**config.mk**
```make
export PLATFORM = asap7
export DESIGN_NAME = acc_cpu_mc
export DESIGN_NICKNAME = d
export VERILOG_FILES = /design/src/rtl/acc_cpu_pkg.sv /design/src/rtl/acc_alu_p.sv /design/src/rtl/acc_cpu_mc.sv
export SDC_FILE = /design/constraint.sdc
export NUM_CORES = 1
export LEC_CHECK = 0
export BUFFER_PORTS_ARGS = -buffer_cell BUFx2_ASAP7_75t_R
export CAP_MARGIN = 20
export CORE_MARGIN = 1.5
export CORE_UTILIZATION = 45
export CORNER = TC
export CTS_BUF_LIST = BUFx8_ASAP7_75t_R
export CTS_CLUSTER_SIZE = 30
export DETAILED_ROUTE_END_ITERATION = 7
export GPL_TIMING_DRIVEN = 0
export MAX_ROUTING_LAYER = M5
export PLACE_DENSITY = 0.74
export SKIP_CTS_REPAIR_TIMING = 1
export SYNTH_ARGS = -nofsm -noshare
export SYNTH_HDL_FRONTEND = slang
export SYNTH_SLANG_ARGS = --single-unit
```
**constraint.sdc**
```tcl
# times in ps, capacitances in fF
create_clock -name clk_i -period 454 [get_ports clk_i]
set_clock_uncertainty 20 [all_clocks]
set_input_delay 45.4 -clock clk_i [delete_from_list [all_inputs] [get_ports clk_i]]
set_output_delay 45.4 -clock clk_i [all_outputs]
set_load 0.5 [all_outputs]
```
**src/rtl/acc_cpu_pkg.sv**
```systemverilog
// Shared definitions for the multicycle accumulator core: opcodes, FSM states,
// flag bit positions and a small opcode classifier.
package acc_cpu_pkg;

  localparam logic [2:0] OP_LD  = 3'b000;
  localparam logic [2:0] OP_ST  = 3'b001;
  localparam logic [2:0] OP_ADD = 3'b010;
  localparam logic [2:0] OP_SUB = 3'b011;
  localparam logic [2:0] OP_AND = 3'b100;
  localparam logic [2:0] OP_JMP = 3'b101;
  localparam logic [2:0] OP_JZ  = 3'b110;
  localparam logic [2:0] OP_JC  = 3'b111;

  typedef enum logic [1:0] {
    ST_FETCH  = 2'd0,
    ST_DECODE = 2'd1,
    ST_MEM    = 2'd2,
    ST_HALT   = 2'd3
  } state_t;

  localparam int FLG_Z = 0;
  localparam int FLG_C = 1;

  // JMP, JZ and JC are the only opcodes with op[2] set and a non-zero low pair.
  function automatic logic is_jump(input logic [2:0] op);
    return op[2] && (op[1:0] != 2'b00);
  endfunction

endpackage

```
**src/rtl/acc_alu_p.sv**
```systemverilog
// Combinational ALU for the accumulator core: produces the new ACC value, the
// next {C,Z} flags and a write-enable telling the core whether ACC/flags change.
module acc_alu_p
  import acc_cpu_pkg::*;
#(
  parameter int DATA_W = 8
) (
  input  logic [2:0]        op_i,
  input  logic [DATA_W-1:0] a_i,
  input  logic [DATA_W-1:0] b_i,
  input  logic              c_i,
  output logic [DATA_W-1:0] result_o,
  output logic [1:0]        flags_o,
  output logic              flags_we_o
);

  logic [DATA_W:0] wide;
  logic            carry;

  always_comb begin
    // NOTE: every output gets a default first so no path leaves it unassigned (no latch).
    wide       = '0;
    result_o   = a_i;
    carry      = c_i;
    flags_we_o = 1'b0;
    case (op_i)
      OP_LD: begin
        result_o   = b_i;
        flags_we_o = 1'b1;
      end
      OP_ADD: begin
        wide       = {1'b0, a_i} + {1'b0, b_i};
        result_o   = wide[DATA_W-1:0];
        carry      = wide[DATA_W];
        flags_we_o = 1'b1;
      end
      OP_SUB: begin
        // The top bit of the widened difference is set exactly when a < b (borrow).
        wide       = {1'b0, a_i} - {1'b0, b_i};
        result_o   = wide[DATA_W-1:0];
        carry      = wide[DATA_W];
        flags_we_o = 1'b1;
      end
      OP_AND: begin
        result_o   = a_i & b_i;
        flags_we_o = 1'b1;
      end
      default: ;
    endcase
    flags_o        = '0;
    flags_o[FLG_C] = carry;
    flags_o[FLG_Z] = (result_o == '0);
  end

endmodule

```
**src/rtl/acc_cpu_mc.sv**
```systemverilog
// Multicycle accumulator core with req/ack instruction and data memory ports,
// self-jump halt detection and a retired-instruction counter.
module acc_cpu_mc
  import acc_cpu_pkg::*;
#(
  parameter int DATA_W = 8,
  parameter int ADDR_W = 5,
  parameter int CNT_W  = 16
) (
  input  logic                clk_i,
  input  logic                rst_i,
  output logic                imem_req_o,
  output logic [ADDR_W-1:0]   imem_addr_o,
  input  logic                imem_ack_i,
  input  logic [ADDR_W+2:0]   imem_data_i,
  output logic                dmem_req_o,
  output logic                dmem_we_o,
  output logic [ADDR_W-1:0]   dmem_addr_o,
  output logic [DATA_W-1:0]   dmem_wdata_o,
  input  logic                dmem_ack_i,
  input  logic [DATA_W-1:0]   dmem_rdata_i,
  output logic [DATA_W-1:0]   acc_o,
  output logic [1:0]          flags_o,
  output logic [ADDR_W-1:0]   pc_o,
  output logic [ADDR_W+2:0]   ir_o,
  output logic                halted_o,
  output logic [CNT_W-1:0]    retired_o
);

  state_t              state_q, state_d;
  logic [ADDR_W-1:0]   pc_q, pc_d;
  logic [DATA_W-1:0]   acc_q, acc_d;
  logic [1:0]          flags_q, flags_d;
  logic [ADDR_W+2:0]   ir_q, ir_d;
  logic [CNT_W-1:0]    retired_q, retired_d;

  logic [2:0]          op;
  logic [ADDR_W-1:0]   arg;
  logic [DATA_W-1:0]   alu_result;
  logic [1:0]          alu_flags;
  logic                alu_we;
  logic                taken;

  assign op  = ir_q[ADDR_W+2:ADDR_W];
  assign arg = ir_q[ADDR_W-1:0];

  acc_alu_p #(.DATA_W(DATA_W)) u_alu (
    .op_i       (op),
    .a_i        (acc_q),
    .b_i        (dmem_rdata_i),
    .c_i        (flags_q[FLG_C]),
    .result_o   (alu_result),
    .flags_o    (alu_flags),
    .flags_we_o (alu_we)
  );

  always_comb begin
    state_d   = state_q;
    pc_d      = pc_q;
    acc_d     = acc_q;
    flags_d   = flags_q;
    ir_d      = ir_q;
    retired_d = retired_q;
    taken     = (op == OP_JMP)
             || ((op == OP_JZ) && flags_q[FLG_Z])
             || ((op == OP_JC) && flags_q[FLG_C]);
    case (state_q)
      ST_FETCH: begin
        if (imem_ack_i) begin
          ir_d    = imem_data_i;
          state_d = ST_DECODE;
        end
      end
      ST_DECODE: begin
        if (is_jump(op)) begin
          retired_d = retired_q + CNT_W'(1);
          // Only an unconditional self-jump halts; conditional ones keep spinning.
          if ((op == OP_JMP) && (arg == pc_q)) begin
            state_d = ST_HALT;
          end else begin
            pc_d    = taken ? arg : pc_q + ADDR_W'(1);
            state_d = ST_FETCH;
          end
        end else begin
          state_d = ST_MEM;
        end
      end
      ST_MEM: begin
        if (dmem_ack_i) begin
          if (alu_we) begin
            acc_d   = alu_result;
            flags_d = alu_flags;
          end
          pc_d      = pc_q + ADDR_W'(1);
          retired_d = retired_q + CNT_W'(1);
          state_d   = ST_FETCH;
        end
      end
      ST_HALT: ;
      default: state_d = ST_FETCH;
    endcase
  end

  always_ff @(posedge clk_i) begin
    // NOTE: state flops use non-blocking assignment so all updates land together at the edge.
    if (rst_i) begin
      state_q   <= ST_FETCH;
      pc_q      <= '0;
      acc_q     <= '0;
      flags_q   <= '0;
      ir_q      <= '0;
      retired_q <= '0;
    end else begin
      state_q   <= state_d;
      pc_q      <= pc_d;
      acc_q     <= acc_d;
      flags_q   <= flags_d;
      ir_q      <= ir_d;
      retired_q <= retired_d;
    end
  end

  // Requests stay low while reset is held, so no access starts during reset.
  assign imem_req_o   = (state_q == ST_FETCH) && !rst_i;
  assign imem_addr_o  = pc_q;
  assign dmem_req_o   = (state_q == ST_MEM) && !rst_i;
  assign dmem_we_o    = dmem_req_o && (op == OP_ST);
  assign dmem_addr_o  = arg;
  assign dmem_wdata_o = acc_q;
  assign acc_o        = acc_q;
  assign flags_o      = flags_q;
  assign pc_o         = pc_q;
  assign ir_o         = ir_q;
  assign halted_o     = (state_q == ST_HALT);
  assign retired_o    = retired_q;

endmodule

```
**asap7_excerpts/config.mk**
```make
# From asap7/config.mk (excerpt)
# A value set with ?= is a default, which the design's own settings replace.
export DONT_USE_CELLS          = *x1p*_ASAP7* *xp*_ASAP7*
export DONT_USE_CELLS          += SDF* ICG*
export IO_PLACER_H             ?= M4
export IO_PLACER_V             ?= M5
export PLACE_DENSITY ?= 0.60
export MIN_ROUTING_LAYER       ?= M2
export MIN_CLK_ROUTING_LAYER   ?= M4
export MAX_ROUTING_LAYER       ?= M7
```
**asap7_excerpts/tech.lef**
```lef
# From asap7/lef/asap7_tech_1x_201209.lef (excerpt)
LAYER M2
  TYPE ROUTING ;
  DIRECTION HORIZONTAL ;
  WIDTH 0.018 ;
  PITCH 0.045 0.036 ;
END M2
LAYER M3
  TYPE ROUTING ;
  DIRECTION VERTICAL ;
  PITCH 0.036 ;
  WIDTH 0.018 ;
END M3
LAYER M4
  TYPE ROUTING ;
  DIRECTION HORIZONTAL ;
  PITCH 0.048 ;
  WIDTH 0.024 ;
END M4
LAYER M5
  TYPE ROUTING ;
  DIRECTION VERTICAL ;
  PITCH 0.048 ;
  WIDTH 0.024 ;
END M5
LAYER M6
  TYPE ROUTING ;
  DIRECTION HORIZONTAL ;
  PITCH 0.064 ;
  WIDTH 0.032 ;
END M6
LAYER M7
  TYPE ROUTING ;
  DIRECTION VERTICAL ;
  PITCH 0.064 ;
  WIDTH 0.032 ;
  TYPE ROUTING ;
  DIRECTION VERTICAL ;
END M7
# From asap7/lef/asap7sc7p5t_28_R_1x_220121a.lef (excerpt)
SITE asap7sc7p5t
  CLASS CORE ;
  SIZE 0.054 BY 0.270 ;
END asap7sc7p5t
```
**asap7_excerpts/setRC.tcl**
```tcl
# From asap7/setRC.tcl (excerpt)
# Resistance in kohm and capacitance in fF, per um of wire. Final timing uses extracted values instead.
set_layer_rc -layer M2 -resistance 4.62311E-02 -capacitance 1.84542E-01
set_layer_rc -layer M3 -resistance 3.63251E-02 -capacitance 1.53955E-01
set_layer_rc -layer M4 -resistance 2.03083E-02 -capacitance 1.89434E-01
set_layer_rc -layer M5 -resistance 1.93005E-02 -capacitance 1.71593E-01
set_layer_rc -layer M6 -resistance 1.18619E-02 -capacitance 1.76146E-01
set_layer_rc -layer M7 -resistance 1.25311E-02 -capacitance 1.47030E-01
set_wire_rc -signal -resistance 3.23151E-02 -capacitance 1.73323E-01
set_wire_rc -clock -resistance 5.13971E-02 -capacitance 1.44549E-01
```
**asap7_excerpts/cells.lib**
```liberty
/* Excerpt of the cell library that the flow read, with its values unchanged. Cells: for some kinds
   of gate, the type with the most instances after synthesis (run 1). It also covers part of the
   worst setup path after synthesis (run 1). Delay tables are given for some arcs of that path. Of
   an arc's conditions, only those that set its delay on the path are kept. Units and nominal
   conditions, the same in each file, are given once. Other cells, attributes and tables are
   omitted. */
/* asap7/lib/NLDM/asap7sc7p5t_AO_RVT_TT_nldm_211120.lib.gz */
library (asap7sc7p5t_AO_RVT_TT_nldm_211120) {
  delay_model : table_lookup;
  capacitive_load_unit (1,ff);
  leakage_power_unit : "1pW";
  time_unit : "1ps";
  voltage_unit : "1V";
  input_threshold_pct_fall : 50;
  input_threshold_pct_rise : 50;
  nom_temperature : 25;
  nom_voltage : 0.7;
  output_threshold_pct_fall : 50;
  output_threshold_pct_rise : 50;
  slew_lower_threshold_pct_fall : 10;
  slew_lower_threshold_pct_rise : 10;
  slew_upper_threshold_pct_fall : 90;
  slew_upper_threshold_pct_rise : 90;
  operating_conditions (PVT_0P7V_25C) {
    process : 1;
    temperature : 25;
    voltage : 0.7;
  }
  lu_table_template (delay_template_7x7_x1) {
    variable_1 : input_net_transition;
    variable_2 : total_output_net_capacitance;
  }
  cell (AO31x2_ASAP7_75t_R) {
    area : 0.23328;
    pin (Y) {
      direction : output;
      function : "(A1 * A2 * A3) + (B)";
      timing () {
        related_pin : "A3";
        timing_sense : positive_unate;
        timing_type : combinational;
        cell_rise (delay_template_7x7_x1) {
          index_1 ("5, 10, 20, 40, 80, 160, 320");
          index_2 ("1.44, 2.88, 5.76, 11.52, 23.04, 46.08, 92.16");
          values ( \
            "21.2655, 24.9362, 31.2982, 43.094, 66.0789, 111.77, 202.978", \
            "22.2535, 25.9296, 32.2834, 44.0845, 67.07, 112.757, 203.977", \
            "24.01, 27.6689, 34.0401, 45.8299, 68.8185, 114.508, 205.735", \
            "26.8785, 30.5884, 37.028, 48.873, 71.8658, 117.576, 208.804", \
            "31.3191, 35.1343, 41.6582, 53.5446, 76.6223, 122.399, 213.618", \
            "37.6976, 41.6909, 48.3707, 60.2815, 83.5085, 129.361, 220.635", \
            "45.8804, 50.2398, 57.1547, 69.3679, 92.6316, 138.497, 229.865" \
          );
        }
      }
    }
    pin (A1) {
      direction : input;
      capacitance : 1.10756;
      rise_capacitance : 1.09548;
      fall_capacitance : 1.10756;
    }
    pin (A2) {
      direction : input;
      capacitance : 1.03094;
      rise_capacitance : 1.03094;
      fall_capacitance : 1.02899;
    }
    pin (A3) {
      direction : input;
      capacitance : 1.02065;
      rise_capacitance : 1.02065;
      fall_capacitance : 1.01781;
    }
    pin (B) {
      direction : input;
      capacitance : 0.911775;
      rise_capacitance : 0.911775;
      fall_capacitance : 0.910546;
    }
  }
}
/* asap7/lib/NLDM/asap7sc7p5t_INVBUF_RVT_TT_nldm_220122.lib.gz */
library (asap7sc7p5t_INVBUF_RVT_TT_nldm_211120) {
  cell (BUFx2_ASAP7_75t_R) {
    area : 0.0729;
    leakage_power () {
      value : 136.426;
    }
    pin (Y) {
      direction : output;
      function : "A";
    }
    pin (A) {
      direction : input;
      capacitance : 0.534279;
      rise_capacitance : 0.534279;
      fall_capacitance : 0.53423;
    }
  }
  cell (INVx1_ASAP7_75t_R) {
    area : 0.04374;
    leakage_power () {
      value : 51.1588;
    }
    pin (Y) {
      direction : output;
      function : "!A";
    }
    pin (A) {
      direction : input;
      capacitance : 0.619928;
      rise_capacitance : 0.619928;
      fall_capacitance : 0.619647;
    }
  }
}
/* asap7/lib/NLDM/asap7sc7p5t_OA_RVT_TT_nldm_211120.lib.gz */
library (asap7sc7p5t_OA_RVT_TT_nldm_211120) {
  lu_table_template (delay_template_7x7_x1) {
    variable_1 : input_net_transition;
    variable_2 : total_output_net_capacitance;
  }
  cell (OA222x2_ASAP7_75t_R) {
    area : 0.17496;
    pin (Y) {
      direction : output;
      function : "(A1 * B1 * C1) + (A1 * B1 * C2) + (A1 * B2 * C1) + (A1 * B2 * C2) + (A2 * B1 * C1) + (A2 * B1 * C2) + (A2 * B2 * C1) + (A2 * B2 * C2)";
      timing () {
        related_pin : "C1";
        timing_sense : positive_unate;
        timing_type : combinational;
        when : "(A1 * A2 * !B1 * B2 * !C2)";
        cell_fall (delay_template_7x7_x1) {
          index_1 ("5, 10, 20, 40, 80, 160, 320");
          index_2 ("1.44, 2.88, 5.76, 11.52, 23.04, 46.08, 92.16");
          values ( \
            "31.565, 35.5003, 41.7975, 52.4435, 71.8551, 109.556, 184.537", \
            "33.0382, 36.9741, 43.2709, 53.9145, 73.3305, 111.033, 186.023", \
            "36.1426, 40.0739, 46.3673, 57.0131, 76.4329, 114.139, 189.133", \
            "42.9467, 46.8493, 53.1445, 63.7837, 83.2112, 120.941, 195.938", \
            "54.2434, 58.3379, 64.7687, 75.557, 95.0311, 132.717, 207.702", \
            "70.0598, 74.5098, 81.3469, 92.3659, 112.088, 149.982, 225.015", \
            "91.6097, 96.7035, 104.204, 115.803, 135.82, 173.669, 248.782" \
          );
        }
      }
    }
    pin (A1) {
      direction : input;
      capacitance : 0.589071;
      rise_capacitance : 0.588953;
      fall_capacitance : 0.589071;
    }
    pin (A2) {
      direction : input;
      capacitance : 0.54543;
      rise_capacitance : 0.538624;
      fall_capacitance : 0.54543;
    }
    pin (B1) {
      direction : input;
      capacitance : 0.544597;
      rise_capacitance : 0.544597;
      fall_capacitance : 0.538149;
    }
    pin (B2) {
      direction : input;
      capacitance : 0.498912;
      rise_capacitance : 0.497985;
      fall_capacitance : 0.498912;
    }
    pin (C1) {
      direction : input;
      capacitance : 0.548482;
      rise_capacitance : 0.548482;
      fall_capacitance : 0.541228;
    }
    pin (C2) {
      direction : input;
      capacitance : 0.515187;
      rise_capacitance : 0.515187;
      fall_capacitance : 0.514814;
    }
  }
}
/* asap7/lib/NLDM/asap7sc7p5t_SEQ_RVT_TT_nldm_220123.lib */
library (asap7sc7p5t_SEQ_RVT_TT_nldm_220123) {
  cell (DFFHQNx1_ASAP7_75t_R) {
    area : 0.2916;
    leakage_power () {
      value : 229.737;
    }
    pin (QN) {
      direction : output;
      function : "IQN";
    }
    pin (CLK) {
      direction : input;
      capacitance : 0.474736;
      rise_capacitance : 0.474467;
      fall_capacitance : 0.474736;
    }
    pin (D) {
      direction : input;
      capacitance : 0.558822;
      rise_capacitance : 0.558822;
      fall_capacitance : 0.555706;
    }
    ff (IQN,IQNN) {
      clocked_on : "CLK";
      next_state : "!D";
    }
  }
}
/* asap7/lib/NLDM/asap7sc7p5t_SIMPLE_RVT_TT_nldm_211120.lib.gz */
library (asap7sc7p5t_SIMPLE_RVT_TT_nldm_211120) {
  cell (NAND2x1_ASAP7_75t_R) {
    area : 0.08748;
    leakage_power () {
      value : 91.2355;
    }
    pin (Y) {
      direction : output;
      function : "(!A) + (!B)";
    }
    pin (A) {
      direction : input;
      capacitance : 0.990183;
      rise_capacitance : 0.990183;
      fall_capacitance : 0.953971;
    }
    pin (B) {
      direction : input;
      capacitance : 0.990331;
      rise_capacitance : 0.988843;
      fall_capacitance : 0.990331;
    }
  }
}
```
Word-level counts from Yosys, hierarchy flattened. Cells that the tools add are included.

Output and inout port bits: 61. Register bits after elaboration: 41. Input port bits: 20.

Equality and inequality tests: 15. Multiplexer cells: 16. Bitwise logic cells: 1. Reduce and logical (&&, ||, !) cells: 24. Add/subtract/negate cells: 4.

Operator list (number): $mux 16 (2); $pmux 16 s2 (1); $pmux 8 s4 (1); $mux 5 (4); $add 16x1->16 const B (1); $eq 3x3->1 const B (4); $pmux 5 s2 (1); $add 8x8->9 (1); $reduce_and 3->1 (3); $sub 8x8->9 (1); $and 8x8->8 (1); $logic_not 8->1 (1); $mux 2 (4); $ne 2x2->1 const B (4); $reduce_and 4->1 (2); $logic_and 1x1->1 (7); $eq 3x2->1 const B (2); $pmux 2 s3 (1); $reduce_bool 2->1 (3); $add 5x1->5 const B (1); $eq 5x5->1 (1); $eq 2x2->1 const B (2); $reduce_or 4->1 (1); $eq 3x1->1 const B (1); other kinds (9) (10).

Logic depth before layout (Yosys ltp). Gate-level depths: netlist (run 1).

Depth after elaboration: 8. Gate-level depth with buffers: 13. Mapped depth without buffers: 13.

Cells and area by module. A second synthesis (run 1) with hierarchy kept.

Cell total of the unflattened synthesis: 433. Area total of the unflattened synthesis: 51.744 µm².

Modules (own cells, without submodules): acc_cpu_mc (cells an instance 269, seq. area each 11.956 µm², times used 1, area each 32.995 µm²); acc_alu_p (cells an instance 164, seq. area each 0.000 µm², times used 1, area each 18.750 µm²).

Worst setup path after synthesis (run 1). Ideal clock, no wire load.

Kind: register to register. Start point: reg acc_q[0] (netlist: acc_o[0]). End point: reg flags_q[0] (netlist: flags_o[0]). Cell stages (with the launch flop): 13. Path slack: -3.4 ps. Data required time: 414.3 ps. Arrival: 417.7 ps. Path buffers: 0. Cells stage by stage: DFFHQNx1 -> AND2x2 -> MAJx2 -> MAJx2 -> MAJx2 -> MAJx2 -> MAJx2 -> MAJx2 -> FAx1 -> OA222x2 -> AOI21x1 -> AND5x1 -> AO31x2.

Longest elaborated chain between the ends: 3. Elaborated cells on any way between the ends: 5.

RTL lines: start: declaration (RTL line acc_cpu_mc.sv:32) `logic [DATA_W-1:0] acc_q, acc_d;`; start signal: assignment (RTL line acc_cpu_mc.sv:109) `acc_q <= '0;`; start signal: assignment (RTL line acc_cpu_mc.sv:116) `acc_q <= acc_d;`; $sub 8x8->9, or another cell as far along (RTL line acc_alu_p.sv:39) `wide = {1'b0, a_i} - {1'b0, b_i};`; $pmux 8 s4 * (RTL line acc_alu_p.sv:26) `case (op_i)`; $logic_not 8->1 * (RTL line acc_alu_p.sv:52) `flags_o[FLG_Z] = (result_o == '0);`; end signal: assignment (RTL line acc_cpu_mc.sv:117) `flags_q <= flags_d;`; end: declaration (RTL line acc_cpu_mc.sv:33) `logic [1:0] flags_q, flags_d;`.

Mark *: on every way between the ends. The rest lies on a longest branch, timed or not. A chain may end at the register's enable or synchronous reset.

Final worst setup path (run 1). Ends and elaborated chain as after synthesis.

Cells and area after synthesis (run 1), for the excerpt's cell types.
Instances and area: INVx1 (number 60, area 2.624 µm²); DFFHQNx1 (number 41, area 11.956 µm²); BUFx2 (number 39, area 2.843 µm²); NAND2x1 (number 35, area 3.062 µm²); AO31x2 (number 1, area 0.233 µm²); OA222x2 (number 1, area 0.175 µm²); other types (30) (number 211, area 24.028 µm²); all cells (number 388, area 44.921 µm²).

Worst setup path after synthesis (run 1), arc by arc. Ideal clock, no wire load.

Kind: register to register. Clock arrival at the launching flip-flop: 0.0 ps.

Arcs: DFFHQNx1 (arc CLK -> QN, edge in and out rise -> fall, input slew 0.0 ps, load 2.08 fF, arc delay 52.6 ps); AND2x2 (arc A -> Y, edge in and out fall -> fall, input slew 29.4 ps, load 2.45 fF, arc delay 30.8 ps); MAJx2 (arc C -> Y, edge in and out fall -> fall, input slew 13.6 ps, load 0.96 fF, arc delay 28.6 ps); MAJx2 (arc C -> Y, edge in and out fall -> fall, input slew 11.4 ps, load 1.93 fF, arc delay 30.3 ps); MAJx2 (arc C -> Y, edge in and out fall -> fall, input slew 14.4 ps, load 0.96 fF, arc delay 28.8 ps); MAJx2 (arc C -> Y, edge in and out fall -> fall, input slew 10.8 ps, load 1.93 fF, arc delay 30.2 ps); MAJx2 (arc C -> Y, edge in and out fall -> fall, input slew 14.0 ps, load 0.96 fF, arc delay 28.7 ps); MAJx2 (arc C -> Y, edge in and out fall -> fall, input slew 10.7 ps, load 1.49 fF, arc delay 29.1 ps); FAx1 (arc CI -> CON, edge in and out fall -> rise, input slew 13.0 ps, load 1.02 fF, arc delay 23.4 ps); FAx1 (arc CON -> SN, edge in and out rise -> fall, input slew 43.6 ps, load 0.54 fF, arc delay 17.5 ps); OA222x2 (arc C1 -> Y, edge in and out fall -> fall, input slew 25.5 ps, load 1.13 fF, arc delay 37.2 ps); AOI21x1 (arc B -> Y, edge in and out fall -> rise, input slew 12.7 ps, load 1.36 fF, arc delay 15.2 ps); AND5x1 (arc D -> Y, edge in and out rise -> rise, input slew 20.1 ps, load 1.02 fF, arc delay 43.7 ps); AO31x2 (arc A3 -> Y, edge in and out rise -> rise, input slew 19.3 ps, load 0.56 fF, arc delay 21.6 ps).

Arrival: 417.7 ps. Data required time: 414.3 ps. Path slack: -3.4 ps.

==> impl_metrics.tcl, run 1 <==
set metrics [dict create \
    tritoncts "done" \
    cts.clk_slew.worst_paths_ps 18 \
    ys_seq_elements 41 \
    crit_top_cell "MAJx2" \
    ys_seq_area_share_pct 26.61 \
    timing.rr.start "acc_o[0]" \
    grt_usage_pct 9.232 \
    cts_root_buffer "BUFx8" \
    post-synth-top-count-cell "INVx1" \
    synth_top_area_cell "DFFHQNx1" \
    async_flop_share_pct 0 \
    insertion_delay_ps 49 \
    cpPeakStageDelay_ps 60 \
    start_util_pct 46.51 \
    fin_nets 498 \
    max-slew-margin-rel_pct 72.26 \
    syn_to_final_growth_pct 20.19 \
    clockBufferDepth 2 \
    fin_crit_sh_pct 100.7 \
    rsz0062_at_grt "yes" \
    drt_iter0_drc 57 \
    coreArea_um2 96.58 \
    m4_usage_pct 1.977 \
    row_count 36 \
    crit_buf_inv 0 \
    hp-class "in -> reg" \
    numCtsBuffers 5 \
    cts.sinks 41 \
    grtUsagem2_pct 16.33 \
    busiest_layer "M2" \
    yosysTopAreaCellShare_pct 26.61 \
    critPathLaunch "acc_o[0]" \
    peakVddDrop_v 0.002551 \
    drc 0 \
    grt_pass1_vias 3426 \
    use_m3_pct 14.01 \
    dieHeight_um 12.99 \
    p_per_area_nw_per_um2 5393 \
    synthTopCellsByArea "DFFHQNx1 27%, NAND2x1 6.8%, BUFx2 6.3%, INVx1 5.8%, XNOR2x2 5.4%" \
    status "finished, violations left" \
    endpoint_kind "flip-flop" \
    ys_top_cells_by_count "60 x INVx1, 41 x DFFHQNx1, 39 x BUFx2" \
    syn-cell-area_um2 44.92 \
    max_freq_mhz 2187 \
    avgSynthCellArea_um2 0.1158 \
    num_io_pins 81 \
    place_congestion 0.5645 \
    hold_path_startpoint "rst_i" \
    grt_pass1_wl_um 1564 \
    wl_per_cell_um 1.782 \
    p_leak_nw 52.33 \
    htreeDepth 2 \
    required_ps 472 \
    drt_pass1_iterations 4 \
    final_layout_size_suffix_gt1_share_pct 48.00 \
    final_antenna_net_count 0 \
    dp_slack_ps -21.27 \
    num_antenna_cells 0 \
    die_x_um 12.99 \
    synth_nets 412 \
    critPathSlowestCell "DFFHQNx1" \
    portBuffers 75 \
    critPathMaxFanout 3 \
    crit_arrival_ps 475 \
    vias 3545 \
    synth_ff_type "DFFHQNx1" \
    gr-total-overflow 0 \
    grt_max_degree 15 \
    dpl.hpwl_um 787.1 \
    yosysWarningCount 1 \
    power.total_uw 291.2 \
    yosysUniqueCellTypes 36 \
    start_kind "flip-flop" \
    worst_pin_slew_ps 88.78 \
    worstPathCellList "AND2x2, MAJx2, MAJx2, MAJx2, MAJx2, MAJx2, MAJx2, FAx1, OA222x2, AOI21x1, AND5x1, AO31x2" \
    die-area_um2 168.8 \
    drv_slew 0 \
    crit_type "reg -> reg" \
    routed_wl_um 975 \
    synthCells 388 \
    final.setup.worst_slack_ps -3.196 \
    hold_viol_final 0 \
    setup-violations-final 1 \
    viasPerCell 6.481 \
    critPathTopFamily "adder cells" \
    finalCriticalPeriod_ps 457.2 \
    violations "negative setup slack" \
    drv_cap 0 \
]
[cell type report]
class                      instances  area, um2
clock buffer                       5     0.8748
buffer                            40      2.989
fill                             542      42.59
multi-input combinational        247      27.35
inverter                          60      2.639
timing repair buffer              79      5.817
tap                               72      2.100
clock inverter                     3     0.2624
sequential                        41      11.96
[flip-flops by register name (all words and copies together), names as in the netlist]
name and count:
state_q 2, acc_o 8, flags_o 2, imem_addr_o 5, ir_o 8, retired_o 16
[power breakdown]
group / switching (mW) / internal (mW)
registers: 0.00562 / 0.113
clock network: 0.0417 / 0.0411
logic: 0.0434 / 0.0460
[cell families after synthesis]
family	synth area share, %
AOI/OAI and AO/OA	24.08
xor gates and xnor gates	6.816
adders and majority gates	5.615
buffers and inverters	12.50
DFF	26.61
and+or+nand+nor	24.38
[routing by layer]
layer | routed length (um) | up-vias
M1 | - | 1448
M2 | 399 | 1866
M3 | 460 | 182
M4 | 69 | 49
M5 | 46 | 0
M6 | 0 | 0
M7 | 0 | -
[metrics by stage]
step                      area, um2  hold WS (ps)  instances  setup TNS (ps)  utilization, %
final                         53.99         1.455        547          -3.196           55.90
after global routing          53.99         1.860        547          -10.94           55.90
after CTS                     53.63         1.367        543          -11.72           55.53
after detailed placement      52.49         50.08        535          -21.27           54.35
after global placement        52.49         48.73        535          -20.19           54.35
after floorplan               44.92         44.80        388               0               -
[worst reg2reg max path: stages, from the launching register on]
cell	delay, ps
DFFHQNx1	60
AND2x2	31
MAJx2	28
MAJx2	30
MAJx2	28
MAJx2	30
MAJx2	27
MAJx2	29
FAx1	42
OA222x2	38
AOI21x1	18
AND5x1	42
AO31x2	22
[layout by cell type, fill, tap and decap left out, drive strengths merged, types with 11 or more instances in the layout]
| master | n |
|---|---|
| AND2 | 18 |
| AND3 | 27 |
| AO21 | 17 |
| BUF | 124 |
| DFFHQN | 41 |
| INV | 63 |
| MAJ | 13 |
| NAND2 | 35 |
| NOR2 | 11 |
| OA21 | 17 |
| OA211 | 15 |
| OR3 | 11 |
| XNOR2 | 16 |
[final timing paths]
kind | to | slack, ps | cells after the start
worst min register to register | retired_o[10] | 50 | 3
worst min-delay path | retired_o[10] | 1 | 2
worst max-delay path | flags_o[0] | -3 | 12
worst max register to register | flags_o[0] | -3 | 12
Note: power is estimated with default switching activity, not from simulation.
==> inputs of run 2 (changes only) <==
CORE_UTILIZATION = 51   (was 45)
PLACE_DENSITY = 0.82   (was 0.74)
==> impl_metrics.tcl, run 2 (synthesis gave the netlist of run 1 again) <==
set metrics [dict create \
    portBuffers 75 \
    dp_slack_ps -22.61 \
    holdWs_ps 2.219 \
    crit_buf_inv 0 \
    htreeDepth 2 \
    final_layout_size_suffix_gt1_share_pct 48.00 \
    p_leak_nw 52.14 \
    endpoint_kind "flip-flop" \
    finalNonFillerCells 543 \
    place_congestion 0.5527 \
    peakVddDrop_v 0.001789 \
    worstPathCellList "AND2x2, MAJx2, MAJx2, MAJx2, MAJx2, MAJx2, MAJx2, FAx1, OA222x2, AOI21x1, AND5x1, AO31x2" \
    drt_pass1_iterations 4 \
    viasPerCell 6.783 \
    final_cell_mix "114 x BUFx2, 59 x INVx1, 41 x DFFHQNx1" \
    hold_viol_final 0 \
    row_count 34 \
    numCtsBuffers 5 \
    cts_root_buffer "BUFx8" \
    p_per_area_nw_per_um2 5367 \
    final_util_pct 62.75 \
    start_util_pct 52.38 \
    grt_pass1_wl_um 1573 \
    die-area_um2 153.4 \
    rsz0062_at_grt "yes" \
    wl_per_cell_um 1.818 \
    routed_wl_um 987 \
    start_kind "flip-flop" \
    place_inst 531 \
    drt_iter0_drc 60 \
    critPathTopFamily "adder cells" \
    max_freq_mhz 2214 \
    cpPeakStageDelay_ps 58 \
    drv_slew 0 \
    fin_nets 498 \
    crit_arrival_ps 469 \
    vias 3683 \
    dieHeight_um 12.39 \
    coreArea_um2 85.76 \
    syn_to_final_growth_pct 19.80 \
    setup-violations-final 0 \
    cts.sinks 41 \
    status "finished clean" \
    fin_crit_sh_pct 99.47 \
    finalCriticalPeriod_ps 451.6 \
    cp.depth 12 \
    drc 0 \
    insertion_delay_ps 49 \
    critPathSlowestCell "DFFHQNx1" \
    dpl.hpwl_um 806 \
    final_common_cell "BUFx2" \
    final.setup.worst_slack_ps 2.407 \
    grt_usage_pct 10.18 \
    die_x_um 12.39 \
    cts.clk_slew.worst_paths_ps 18 \
    crit_type "reg -> reg" \
    clockBufferDepth 2 \
    min_path_cells 2 \
    tritoncts "done" \
    required_ps 471 \
    max-slew-margin-rel_pct 73.85 \
    grt_pass1_vias 3524 \
    crit_top_cell "MAJx2" \
    worst_pin_slew_ps 83.67 \
    num_antenna_cells 0 \
    gr-total-overflow 0 \
    num_io_pins 81 \
    power.total_uw 288.8 \
    grt_max_degree 14 \
    hp-class "in -> reg" \
    critPathMaxFanout 3 \
    largest_register_ff_count 16 \
    rr_worst_depth 12 \
    final_antenna_net_count 0 \
    drv_cap 0 \
]
## run 2: path summary, 6_finish.rpt
kind                                   start      endpoint  slack [ps]
worst min register to register  retired_o[1]  retired_o[1]          50
worst max register to register      acc_o[0]    flags_o[0]           2
worst max-delay path                acc_o[0]    flags_o[0]           2
worst min-delay path                   rst_i  retired_o[5]           2
## run 2: where the power goes
part           leakage [nW]  switching (mW)  internal (mW)
Sequential             9.06         0.00553          0.113
Combinational          41.7          0.0438         0.0466
Clock                  1.40          0.0394         0.0399
Total                  52.1          0.0887          0.200
## run 2: layout make-up
class	instances	area (um2)
Fill cell	484	31.94
Buffer	40	2.989
Sequential cell	41	11.96
Tap cell	68	1.983
Clock buffer	5	0.8748
Clock inverter	3	0.2041
Timing Repair Buffer	79	5.817
Multi-Input combinational cell	247	27.35
Inverter	60	2.639
## run 2: per-layer routing
metal	part of all wire (%)	track usage (%)	wire length, um	vias up
M1	-	-	-	1449
M4	10	2.645	101	46
M2	36	16.84	360	1949
M7	0	-	0	-
M3	49	16.59	488	239
M6	0	-	0	0
M5	3.7	1.698	37	0
## run 2: worst register-to-register path, stage delays in order (launching register included)
cell,delay [ps]
DFFHQNx1,58
AND2x2,29
MAJx2,29
MAJx2,31
MAJx2,28
MAJx2,30
MAJx2,28
MAJx2,30
FAx1,43
OA222x2,38
AOI21x1,15
AND5x1,40
AO31x2,22
## run 2: stage by stage
stage	area (um2)	TNS, ps
2_1_floorplan	44.92	0
3_3_place_gp	52.37	-16.67
3_5_place_dp	52.37	-22.61
4_1_cts	53.45	-11.02
5_1_grt	53.81	-9.296
6_report	53.81	0
==> inputs of run 3 (changes only) <==
ABC_AREA = 1   (was unset)
CORE_UTILIZATION = 52   (was 51)
==> impl_metrics.tcl, run 3 <==
set metrics [dict create \
    status "finished clean" \
    synthTopCellsByArea "DFFHQNx1 23%, NAND2x1 9.3%, AOI21x1 7.2%, NOR2x1 6.1%, OAI21x1 5.8%" \
    post-synth-top-count-cell "INVx1" \
    swShare_pct 38.91 \
    worst_pin_slew_ps 97.92 \
    cpPeakStageDelay_ps 68 \
    yosysWarningCount 1 \
    critPathTopFamily "simple AND/OR/NAND/NOR gates" \
    grt_pass1_wl_um 1752 \
    ys_seq_area_share_pct 23.05 \
    avgSynthCellArea_um2 0.1128 \
    peakVddDrop_v 0.002576 \
    viasPerCell 6.414 \
    gr-total-overflow 0 \
    hold_viol_final 0 \
    grt_max_degree 14 \
    place_congestion 0.5878 \
    yosysUniqueCellTypes 40 \
    whs_endpoint "retired_o[0]" \
    cts.clk_slew.worst_paths_ps 17 \
    syn_to_final_growth_pct 17.09 \
    grt_pass1_vias 3816 \
    cts_root_buffer "BUFx8" \
    p_switching_uw 157.5 \
    clkPwrFrac_pct 19.4 \
    vias 3964 \
    fin_crit_sh_pct 92.86 \
    power.total_uw 404.7 \
    grt_usage_pct 10.30 \
    max_freq_mhz 2372 \
    finalCriticalPeriod_ps 421.6 \
    p_leak_nw 58.27 \
    hp-class "in -> reg" \
    start_util_pct 53.71 \
    tns_ps 0 \
    wirelength_m2_um 425 \
    htreeDepth 2 \
    ys_seq_elements 41 \
    crit_type "reg -> reg" \
    drt_pass1_iterations 3 \
    die-area_um2 168.7 \
    cp.depth 12 \
    dr_wl_m4_um 75 \
    ys_top_cells_by_count "67 x INVx1, 55 x NAND2x1, 41 x DFFHQNx1" \
    portBuffers 78 \
    timing.rr.start "acc_o[0]" \
    p_per_area_nw_per_um2 6663 \
    worstPathCellList "INVx1, AND2x2, FAx1, INVx1, FAx1, OR4x1, NAND3x1, NOR2x1, NAND3x1, NOR3x1, NAND3x1, AOI21x1" \
    async_flop_share_pct 0 \
    routed_wl_um 1074 \
    dieHeight_um 12.99 \
    p_seq_share_pct 32.5 \
    numCtsBuffers 5 \
    wl_per_cell_um 1.738 \
    critPathSlowestCell "DFFHQNx1" \
    final_common_cell "BUFx2" \
    setup-violations-final 0 \
    rsz0062_at_grt "no" \
    dr_wl_m3_um 513 \
    required_ps 476 \
    min_path_cells 3 \
    drt_iter0_drc 61 \
    crit_arrival_ps 443 \
    crit_top_cell "NAND3x1" \
    hold_path_startpoint "rst_i" \
    synth_ff_type "DFFHQNx1" \
    p_int_uw 247.2 \
    top_layer "M5" \
    dpl.hpwl_um 891.5 \
    r2r-end "flags_o[0]" \
    endpoint_kind "flip-flop" \
    syn-cell-area_um2 51.88 \
    finalNonFillerCells 618 \
    coreArea_um2 96.58 \
    max-slew-margin-rel_pct 69.40 \
    insertion_delay_ps 49 \
    drv_slew 0 \
    crit_buf_inv 2 \
    drc 0 \
    drv_cap 0 \
    largest_register_ff_count 16 \
    fin_nets 569 \
    worst-r2r-setup-slack_ps 32 \
    cts.sinks 41 \
    final_layout_size_suffix_gt1_share_pct 39.93 \
    die_x_um 12.99 \
    holdWs_ps 3.629 \
    rr_worst_depth 12 \
    final_cell_mix "105 x BUFx2, 67 x INVx1, 55 x NAND2x1" \
    num_antenna_cells 0 \
    final_util_pct 62.89 \
    final_antenna_net_count 0 \
    final.setup.worst_slack_ps 32.41 \
    dp_slack_ps 38.11 \
    num_io_pins 81 \
    synthCells 460 \
    critPathMaxFanout 5 \
    final_area_um2 60.74 \
    yosysTopAreaCellShare_pct 23.05 \
    critPathLaunch "acc_o[0]" \
    tritoncts "done" \
    row_count 36 \
    comb_power_share_pct 48.1 \
    start_kind "flip-flop" \
    placed_area_um2 59.66 \
    synth_top_area_cell "DFFHQNx1" \
    synth_nets 484 \
    place_inst 610 \
    clockBufferDepth 2 \
]
run 3: cell types whose count changed after synthesis, moves of 11 or more:
cell / change
AOI21x1: +26
NOR2x1: +25
NAND2x1: +20
OAI21x1: +17
NAND3x1: +13
AND3x1: -12
BUFx2: -12
MAJx2: -11
run 3: area by class of cell:
type	count	area (um2)
Clock buffer	5	0.8748
Buffer	37	3.310
Inverter	82	3.966
Sequential cell	41	11.96
Tap cell	72	2.100
Timing Repair Buffer	78	5.686
Multi-Input combinational cell	300	32.64
Clock inverter	3	0.2041
Fill cell	551	35.84
run 3: cells by family (layout without fill, tap and decap cells):
kind of cell	after synthesis	count (layout)	synth area share, %
buffers and inverters	119	205	14.02
and+or+nand+nor	161	161	31.23
DFF	41	41	23.05
AOI/OAI and AO/OA	119	119	25.30
xor gates and xnor gates	14	14	4.328
adders and majority gates	6	6	2.080
run 3: layer usage:
| layer | up-vias | global-route usage (%) |
|---|---|---|
| M1 | 1608 | - |
| M4 | 52 | 1.739 |
| M5 | 0 | 3.061 |
| M2 | 2093 | 17.95 |
| M6 | 0 | - |
| M3 | 211 | 15.73 |
| M7 | - | - |
run 3: worst min-delay path, delay by kind of cell:
kind,cells,cell delay [ps]
buffers and inverters,1,17
AO/OA/AOI/OAI,1,16
AND/OR/NAND/NOR,1,9
run 3: worst max-delay path by stage:
stage / end / slack [ps]
after floorplan: flags_o[0] / 63
after global placement: flags_o[0] / 41
after detailed placement: flags_o[0] / 38
after CTS: flags_o[0] / 33
after global routing: flags_o[0] / 14
final: flags_o[0] / 32
run 3: power groups by stage:
stage	Clock, mW	Sequential [mW]	Combinational [mW]
global route	0.0817	0.132	0.204
floorplan	0	0.134	0.159
global placement	0	0.135	0.193
detailed placement	0	0.135	0.195
finish	0.0785	0.131	0.195
CTS	0.0784	0.131	0.195
